--- src/rtl/serial_subtractor_pkg.sv ---
// Shared calculator definitions for the bit-serial subtractor: FSM encoding, default width
// and counter sizing. Optional feature macro: SERIAL_SUB_UNDERFLOW_EN.
package serial_subtractor_pkg;

  localparam int DEF_WIDTH = 9;

  typedef enum logic [1:0] {
    IDLE = 2'd0,
    RUN  = 2'd1,
    DONE = 2'd2
  } state_t;

  // Bits needed for a counter that must reach w-1.
  function automatic int cnt_width(input int w);
    return (w <= 2) ? 1 : $clog2(w);
  endfunction

endpackage

--- src/rtl/serial_subtractor_if.sv ---
// Start/busy/done handshake and operand/result bus between the calculator controller
// (master) and the serial subtractor (slave).
interface serial_subtractor_if
  import serial_subtractor_pkg::*;
#(
  parameter int n = DEF_WIDTH
) ();

  logic         start;
  logic [n-1:0] in1;
  logic [n-1:0] in2;
  logic         busy;
  logic         done;
  logic [n-1:0] diff;
  logic         underflow;

  modport master (
    output start, in1, in2,
    input  busy, done, diff, underflow
  );

  modport slave (
    input  start, in1, in2,
    output busy, done, diff, underflow
  );

endinterface

--- src/rtl/serial_subtractor_full_subtractor.sv ---
// Combinational 1-bit full subtractor cell: d = a - b - bin, with borrow out.
module full_subtractor (
  input  logic a,
  input  logic b,
  input  logic bin,
  output logic d,
  output logic bout
);

  assign d    = a ^ b ^ bin;
  assign bout = (~a & b) | (~(a ^ b) & bin);

endmodule

--- src/rtl/serial_subtractor.sv ---
// Bit-serial unsigned subtractor, LSB first, one bit per clock with a registered borrow.
// Define SERIAL_SUB_UNDERFLOW_EN to register the final borrow onto the underflow output.
module serial_subtractor
  import serial_subtractor_pkg::*;
#(
  parameter int n = DEF_WIDTH
) (
  input logic                clk,
  input logic                rst,
  serial_subtractor_if.slave bus
);

  localparam int CW = cnt_width(n);

  state_t          state_q, state_d;
  logic [n-1:0]    a_q, b_q, res_q, diff_q, res_shift;
  logic [CW-1:0]   cnt_q;
  logic            borrow_q;
  logic            d_bit, bout;
  logic            accept, last;

  full_subtractor u_fs (
    .a   (a_q[0]),
    .b   (b_q[0]),
    .bin (borrow_q),
    .d   (d_bit),
    .bout(bout)
  );

  assign accept    = (state_q == IDLE) && bus.start;
  assign last      = (state_q == RUN) && (cnt_q == CW'(n - 1));
  // New bit enters at the MSB so that after n shifts bit 0 sits at the LSB.
  assign res_shift = (res_q >> 1) | ({{(n-1){1'b0}}, d_bit} << (n - 1));

  always_comb begin
    // NOTE: default first so every path assigns state_d and no latch is inferred.
    state_d = state_q;
    unique case (state_q)
      IDLE:    if (bus.start) state_d = RUN;
      RUN:     if (last)      state_d = DONE;
      DONE:                   state_d = IDLE;
      default:                state_d = IDLE;
    endcase
  end

  // NOTE: non-blocking assignments for all registers so every flop samples pre-edge values.
  always_ff @(posedge clk) begin
    if (rst) state_q <= IDLE;
    else     state_q <= state_d;
  end

  always_ff @(posedge clk) begin
    if (rst) begin
      a_q      <= '0;
      b_q      <= '0;
      res_q    <= '0;
      diff_q   <= '0;
      cnt_q    <= '0;
      borrow_q <= 1'b0;
    end else if (accept) begin
      a_q      <= bus.in1;
      b_q      <= bus.in2;
      cnt_q    <= '0;
      borrow_q <= 1'b0;
    end else if (state_q == RUN) begin
      a_q      <= a_q >> 1;
      b_q      <= b_q >> 1;
      res_q    <= res_shift;
      borrow_q <= bout;
      cnt_q    <= cnt_q + CW'(1);
      if (last) diff_q <= res_shift;
    end
  end

  assign bus.busy = (state_q != IDLE);
  assign bus.done = (state_q == DONE);
  assign bus.diff = diff_q;

`ifdef SERIAL_SUB_UNDERFLOW_EN
  logic underflow_q;

  always_ff @(posedge clk) begin
    if (rst)       underflow_q <= 1'b0;
    else if (last) underflow_q <= bout;
  end

  assign bus.underflow = underflow_q;

`ifndef SYNTHESIS
  always @(posedge clk) begin
    if (!rst && state_q == DONE && underflow_q) begin
      $display("underflow ERROR");
      $stop;
    end
  end
`endif
`else
  assign bus.underflow = 1'b0;
`endif

endmodule

--- src/flat_wrapper.sv ---
// flat-port wrapper written by rule: the top's interface ports become plain ports
module serial_subtractor_flat import serial_subtractor_pkg::*;
#(
  parameter int n = DEF_WIDTH
)
  (clk, rst, bus_start, bus_in1, bus_in2, bus_busy, bus_done, bus_diff, bus_underflow);
  serial_subtractor_if #(.n(n)) bus_i ();
  input logic clk;
  input logic rst;
  input wire logic [$bits(bus_i.start)-1:0] bus_start;
  input wire logic [$bits(bus_i.in1)-1:0] bus_in1;
  input wire logic [$bits(bus_i.in2)-1:0] bus_in2;
  output wire logic [$bits(bus_i.busy)-1:0] bus_busy;
  output wire logic [$bits(bus_i.done)-1:0] bus_done;
  output wire logic [$bits(bus_i.diff)-1:0] bus_diff;
  output wire logic [$bits(bus_i.underflow)-1:0] bus_underflow;
  assign bus_i.start = bus_start;
  assign bus_i.in1 = bus_in1;
  assign bus_i.in2 = bus_in2;
  assign bus_busy = bus_i.busy;
  assign bus_done = bus_i.done;
  assign bus_diff = bus_i.diff;
  assign bus_underflow = bus_i.underflow;
  serial_subtractor #(.n(n)) u_core (.clk(clk), .rst(rst), .bus(bus_i));
endmodule
--- config.mk ---
export PLATFORM = ihp-sg13g2
export DESIGN_NAME = serial_subtractor_flat
export DESIGN_NICKNAME = d
export VERILOG_FILES = /design/src/rtl/serial_subtractor_pkg.sv /design/src/rtl/serial_subtractor_if.sv /design/src/rtl/serial_subtractor_full_subtractor.sv /design/src/rtl/serial_subtractor.sv /design/src/flat_wrapper.sv
export SDC_FILE = /design/constraint.sdc
export NUM_CORES = 1
export LEC_CHECK = 0
export ABC_AREA = 1
export BUFFER_PORTS_ARGS = -buffer_cell sg13g2_buf_2
export CAP_MARGIN = 20
export CORE_MARGIN = 22
export CORE_UTILIZATION = 30
export DETAILED_ROUTE_END_ITERATION = 8
export PLACE_DENSITY = 0.5
export SYNTH_ARGS = -nofsm -noshare
export SYNTH_HDL_FRONTEND = slang
export SYNTH_SLANG_ARGS = --single-unit
--- constraint.sdc ---
create_clock -name clk -period 2.1 [get_ports clk]
set_input_delay 0.105 -clock clk [delete_from_list [all_inputs] [get_ports clk]]
set_output_delay 0.105 -clock clk [all_outputs]
set_load 0.005 [all_outputs]
* Word-level counts from Yosys, hierarchy flattened
Index checks and enable logic that the tools add are counted.
** Cells by class
- Add/subtract/negate cells :: 1
- Equal/unequal tests :: 5
- Multiplexer cells :: 7
- Bitwise operators :: 9
- Reduce and logical (&&, ||, !) cells :: 9
** Operators with widths (number)
- 9-bit 2-to-1 mux :: 4
- 8-bit by 9-bit OR with 9-bit output :: 1
- 4-bit by 1-bit adder with 4-bit output, second input constant :: 1
- 4-bit equality test, second input constant :: 1
- 2-bit 2-to-1 mux :: 2
- 2-bit case mux with 2 select lines :: 1
- 2-bit AND reduction :: 2
- 2-bit nonzero test :: 2
- 1-bit inverter :: 3
- 3-bit AND reduction :: 1
- 1-bit bitwise AND :: 2
- 2-bit by 1-bit equality test with 1-bit output, second input constant :: 1
- 2-bit equality test, second input constant :: 1
- 1-bit logical AND :: 2
- 2-bit logical NOT :: 1
- 2-bit by 1-bit inequality test with 1-bit output, second input constant :: 1
- 2-bit inequality test, second input constant :: 1
- 2-bit OR reduction :: 1
- 1-bit bitwise XOR :: 2
- 1-bit OR :: 1
** Storage, ports and cells
- Bits in registers :: 43
- Input port bits :: 21
- Logic and storage cells :: 38

* Longest topological paths before layout
- Depth in word-level cells :: 4
- Gate-level depth with buffers :: 7
- Depth with buffers taken out :: 7

* Modules after synthesis
From an unflattened synthesis, not the netlist that was laid out.
** Second synthesis, totals
- Cell total of the unflattened synthesis :: 265
- Area, all modules :: 3882.7 um2
** By module, submodules not included
- serial_subtractor :: times used 1, cells each 254, area an instance 3793.8 um2
- full_subtractor :: times used 1, cells each 11, area an instance 88.9 um2

* Worst setup path after synthesis
No wires, ideal clock.
- Kind :: reg-to-reg
- Start :: register u_core.state_q[1]
- End :: register u_core.b_q[0]
- Arrival time :: 0.737 ns
- Required time :: 1.977 ns
- Slack :: 1.240 ns
- Cell stages (with the launch flop) :: 7
- Clock period less this slack :: 0.860 ns
- Cell sequence :: dfrbpq_1 nor3_2 buf_8 nand2_2 nand2_2 nor2_2 nor2_2
** Between the ends
- Word-level cells in the longest chain between the ends :: 3
- Elaborated cells on any way between the ends :: 5
- Those cells by class :: 1 x eq/ne; 1 x mux; 3 x reduce/logical
** RTL lines
- from (decl) :: RTL line serial_subtractor.sv:15 : state_t state_q, state_d;
- from (signal assigned) :: RTL line serial_subtractor.sv:49 : else state_q <= state_d;
- 2-bit logical NOT :: RTL line serial_subtractor.sv:30 : assign accept = (state_q == IDLE) && bus.start;
- 1-bit logical AND :: RTL line serial_subtractor.sv:30
- 9-bit 2-to-1 mux / 2-bit nonzero test (equally long branches)
- to (signal assigned) :: RTL line serial_subtractor.sv:62 : b_q <= bus.in2;
- to (signal assigned) :: RTL line serial_subtractor.sv:67 : b_q <= b_q >> 1;
- to (decl) :: RTL line serial_subtractor.sv:16 : logic [n-1:0] a_q, b_q, res_q, diff_q, res_shift;
Several ways; a longest one is shown, not always the timed one.
A chain may end at the register's enable or synchronous reset.

* Final worst setup path
- Start :: register u_core.state_q[0]
- End :: register u_core.diff_q[7] (netlist: u_core.bus.diff[7])
** Between the ends
- Word-level cells in the longest chain between the ends :: 4
- Elaborated cells on any way between the ends :: 6
- Those cells by class :: 1 x eq/ne; 1 x bitwise; 4 x reduce/logical
** RTL lines
- 2-bit logical NOT :: RTL line serial_subtractor.sv:30
- 1-bit logical AND :: RTL line serial_subtractor.sv:30
- 1-bit inverter (no line)
- 3-bit AND reduction (no line) (*)
- to (signal assigned) :: RTL line serial_subtractor.sv:71 : if (last) diff_q <= res_shift;
- to (decl) :: RTL line serial_subtractor.sv:16
Every way passes the cells marked *; elsewhere a longest branch is shown, timed or not.

==> impl_metrics.csv <==
group,metric,value,unit
power_and_ir_drop,pwr-share-clk,22.2,%
global_routing,grt_max_degree,9,
clocking,postCtsHoldBufs,0,
floorplan,nWellTaps,0,
power_and_ir_drop,ir_drop,3.78,mV
clocking,clkLatencyLatePin,0.23,ns
synthesis,ys_ff_latch,42,
worst_setup_path,r2r-start,"u_core.state_q[0]$_SDFFE_PP0P_",
floorplan,fp.dieW,159,um
power_and_ir_drop,switching_share,17.4,%
timing,finalCritPeriodShare,57.6,%
timing,clock_skew,0.00407,ns
floorplan,rows,30,
power_and_ir_drop,p_total,1620,uW
clocking,cts_htree_levels,3,
clocking,cts_made_buffers,9,
finish,fin_cells,361,
synthesis,ys_warn_count,1,
clocking,post-cts-setup-buffers,0,
worst_setup_path,cp_data_arrival_time,1.33,ns
finish,areaGrowthSynthToFinish,19.6,%
routing,vias,1733,
power_and_ir_drop,p_int,1330,uW
synthesis,syn_inst,267,
worst_setup_path,rr_worst_depth,7,
worst_setup_path,reg2reg_to,"u_core.bus.diff[7]$_SDFFE_PP0P_",
finish,drive_gt1_share,22.4,%
synthesis,dominantRegCellSynth,"dfrbpq_1",
finish,fin_nets,378,
run,max-cap-violations,0,
floorplan,die_h,159,um
routing,finalWirelength,6640,um
timing,tightest_slew,0.235,ns
clocking,cts_tree,"built",
global_routing,grt_pass1_wl,11000,um
routing,dr.pass1.iters,4,
timing,setup_viol,0,
global_routing,antenna_found_initial,0,
routing,via_per_inst,4.80,
power_and_ir_drop,netSwitchingPower,281,uW
worst_hold_path,hp-class,"input port to flop",
finish,nFillCells,889,
floorplan,start_util,30.4,%
routing,wl_per_cell,18.4,um
worst_hold_path,whs_path_depth,3,
timing,setup_tns,0,ns
worst_setup_path,cp-start-kind,"flop",
routing,remaining_drc_errors,0,
floorplan,ioPinCount,33,
clocking,cts_buffer_depth,2,
finish,insertedDiodeCount,0,
worst_setup_path,critPathMaxFanout,8,
clocking,post_cts_resized,0,
clocking,clk_pin_slew_worst_paths,0.04,ns
power_and_ir_drop,p_per_area,343,nW/um^2
timing,rsz0062_at_grt,"no",
routing,ant_nets,0,
floorplan,coreArea,13000,um^2
global_routing,grt.overflow.total,0,
placement,dp_cells,346,
synthesis,synth-seq-area-share,52.3,%
placement,place_congestion,0.487,
status,status,"finished, final reports clean",
global_routing,grt_use_total,3.91,%
timing,period_needed,1.21,ns
finish,regArea,2060,um^2
timing,slew_headroom,90.6,%
power_and_ir_drop,p_leak,0.521,uW
timing,hold_viol,0,
power_and_ir_drop,p_comb_share,7.8,%
worst_setup_path,criticalPathCategory,"flop to flop",
timing,fmax,827,MHz
synthesis,netlist-cell-type-count,23,
synthesis,syn_area,3940,um^2
routing,drt_iter0_markers,43,
clocking,cts.sinks,42,
timing,whs,0.0595,ns
clocking,clockRootBuffer,"buf_4",
worst_hold_path,hold_start,"bus_in1[8]",
placement,dp_hpwl,5060,um
floorplan,die-area,25100,um^2
timing,drv_fanout,0,
timing,drv_slew,0,
synthesis,syn_area_per_cell,14.7,um^2
worst_setup_path,cp-end-kind,"flop",
worst_setup_path,required,2.22,ns
worst_hold_path,hold_end,"u_core.a_q[8]$_SDFFE_PP0P_",
global_routing,grt_pass1_vias,1846,
finish,multi_input_area,1650,um^2
worst_setup_path,r2r_slack,0.89,ns
power_and_ir_drop,sequentialPowerShare,70.0,%
placement,numPortBuffers,31,
cells by family (layout without fill, tap and decap cells):
group,after synthesis,count (layout),share of synthesized area (%)
AO/OA/AOI/OAI,22,22,5.21
XOR/XNOR,2,2,0.737
buffers and inverters,31,84,5.39
flip-flops,42,42,52.3
other,2,43,0.369
AND/OR/NAND/NOR,168,168,36.0
sequential cells by signal (all words and copies together), names as in the netlist:
name             count
u_core.a_q           9
u_core.b_q           9
u_core.bus.diff      9
u_core.res_q         8
u_core.cnt_q         4
u_core.state_q       2
u_core.borrow_q      1
cells in the final DEF, fill, tap and decap left out:
master,Yosys,routed
a21oi_1,11,11
nor3_2,1,1
nand2_1,55,55
xnor2_1,2,2
buf_2,2,31
nor2_2,20,20
dfrbpq_1,42,42
inv_2,1,1
buf_4,0,9
nor3_1,3,3
and2_1,1,1
inv_4,1,1
a21oi_2,1,1
buf_1,6,16
tiehi,1,42
nand3_1,11,11
nor2b_1,15,15
nor2_1,44,44
nand2b_1,1,1
nand2_2,17,17
tielo,1,1
o21ai_1,10,10
inv_1,20,26
area by class of cell:
class,instances,area share (%)
inverter,22,2.70
clock inverter,6,0.693
multi-input combinational,192,35.1
sequential,42,43.7
tie,43,6.63
clock buffer,9,2.77
timing repair buffer,47,8.44
power groups by stage:
stage / sequential (uW) / combinational [uW] / clock (uW)
6_report: 1130 / 126 / 358
5_1_grt: 1130 / 145 / 416
3_5_place_dp: 1150 / 126 / 0
4_1_cts: 1130 / 126 / 384
3_3_place_gp: 1150 / 126 / 0
2_1_floorplan: 1140 / 90.7 / 0
how the worst max path moves through the flow:
stage               depth (start not counted)                            from  slack [ns]                         endpoint
global route                                7  u_core.state_q[0]$_SDFFE_PP0P_        0.71  u_core.bus.diff[6]$_SDFFE_PP0P_
CTS                                         7  u_core.state_q[0]$_SDFFE_PP0P_        0.83  u_core.bus.diff[7]$_SDFFE_PP0P_
floorplan                                   6  u_core.state_q[1]$_SDFFE_PP0P_        1.24       u_core.b_q[0]$_SDFFE_PP0P_
global placement                            7  u_core.state_q[0]$_SDFFE_PP0P_        0.86  u_core.bus.diff[7]$_SDFFE_PP0P_
detailed placement                          7  u_core.state_q[0]$_SDFFE_PP0P_        0.86  u_core.bus.diff[7]$_SDFFE_PP0P_
finish                                      7  u_core.state_q[0]$_SDFFE_PP0P_        0.89  u_core.bus.diff[7]$_SDFFE_PP0P_
routing by layer:
metal | track usage [%] | up-vias | wire, um
Metal5 | 0 | - | 0
Metal3 | 6.60 | 12 | 3220
Metal1 | - | 995 | -
Metal4 | 0 | 0 | 27
Metal2 | 9.33 | 726 | 3380
critical path, stage by stage, from the launching register on:
cell and delay [ns]:
dfrbpq_1 0.24, inv_1 0.09, nor2_2 0.15, nand3_1 0.26
inv_4 0.05, buf_1 0.17, nor2_1 0.08, nor2_2 0.06
stage by stage:
stage               utilization (%)  worst slack [ns]  instance area (um^2)
floorplan                         -              1.24                  4230
detailed placement             35.1             0.860                  4550
finish                         36.4             0.891                  4710
CTS                            36.4             0.834                  4710
global route                   36.4             0.709                  4710
global placement               35.1             0.857                  4550
cell usage after synthesis (2+ instances only):
| cell | n | area share, % |
|---|---|---|
| nand2_1 | 55 | 10 |
| nor2_1 | 44 | 8.1 |
| dfrbpq_1 | 42 | 52 |
| inv_1 | 20 | 2.8 |
| nor2_2 | 20 | 5.5 |
| nand2_2 | 17 | 4.7 |
| nor2b_1 | 15 | 3.5 |
| a21oi_1 | 11 | 2.5 |
| nand3_1 | 11 | 2.5 |
| o21ai_1 | 10 | 2.3 |
| buf_1 | 6 | 1.1 |
| nor3_1 | 3 | 0.69 |
| buf_2 | 2 | 0.46 |
| xnor2_1 | 2 | 0.74 |
Power figures use the tool's default switching activity.
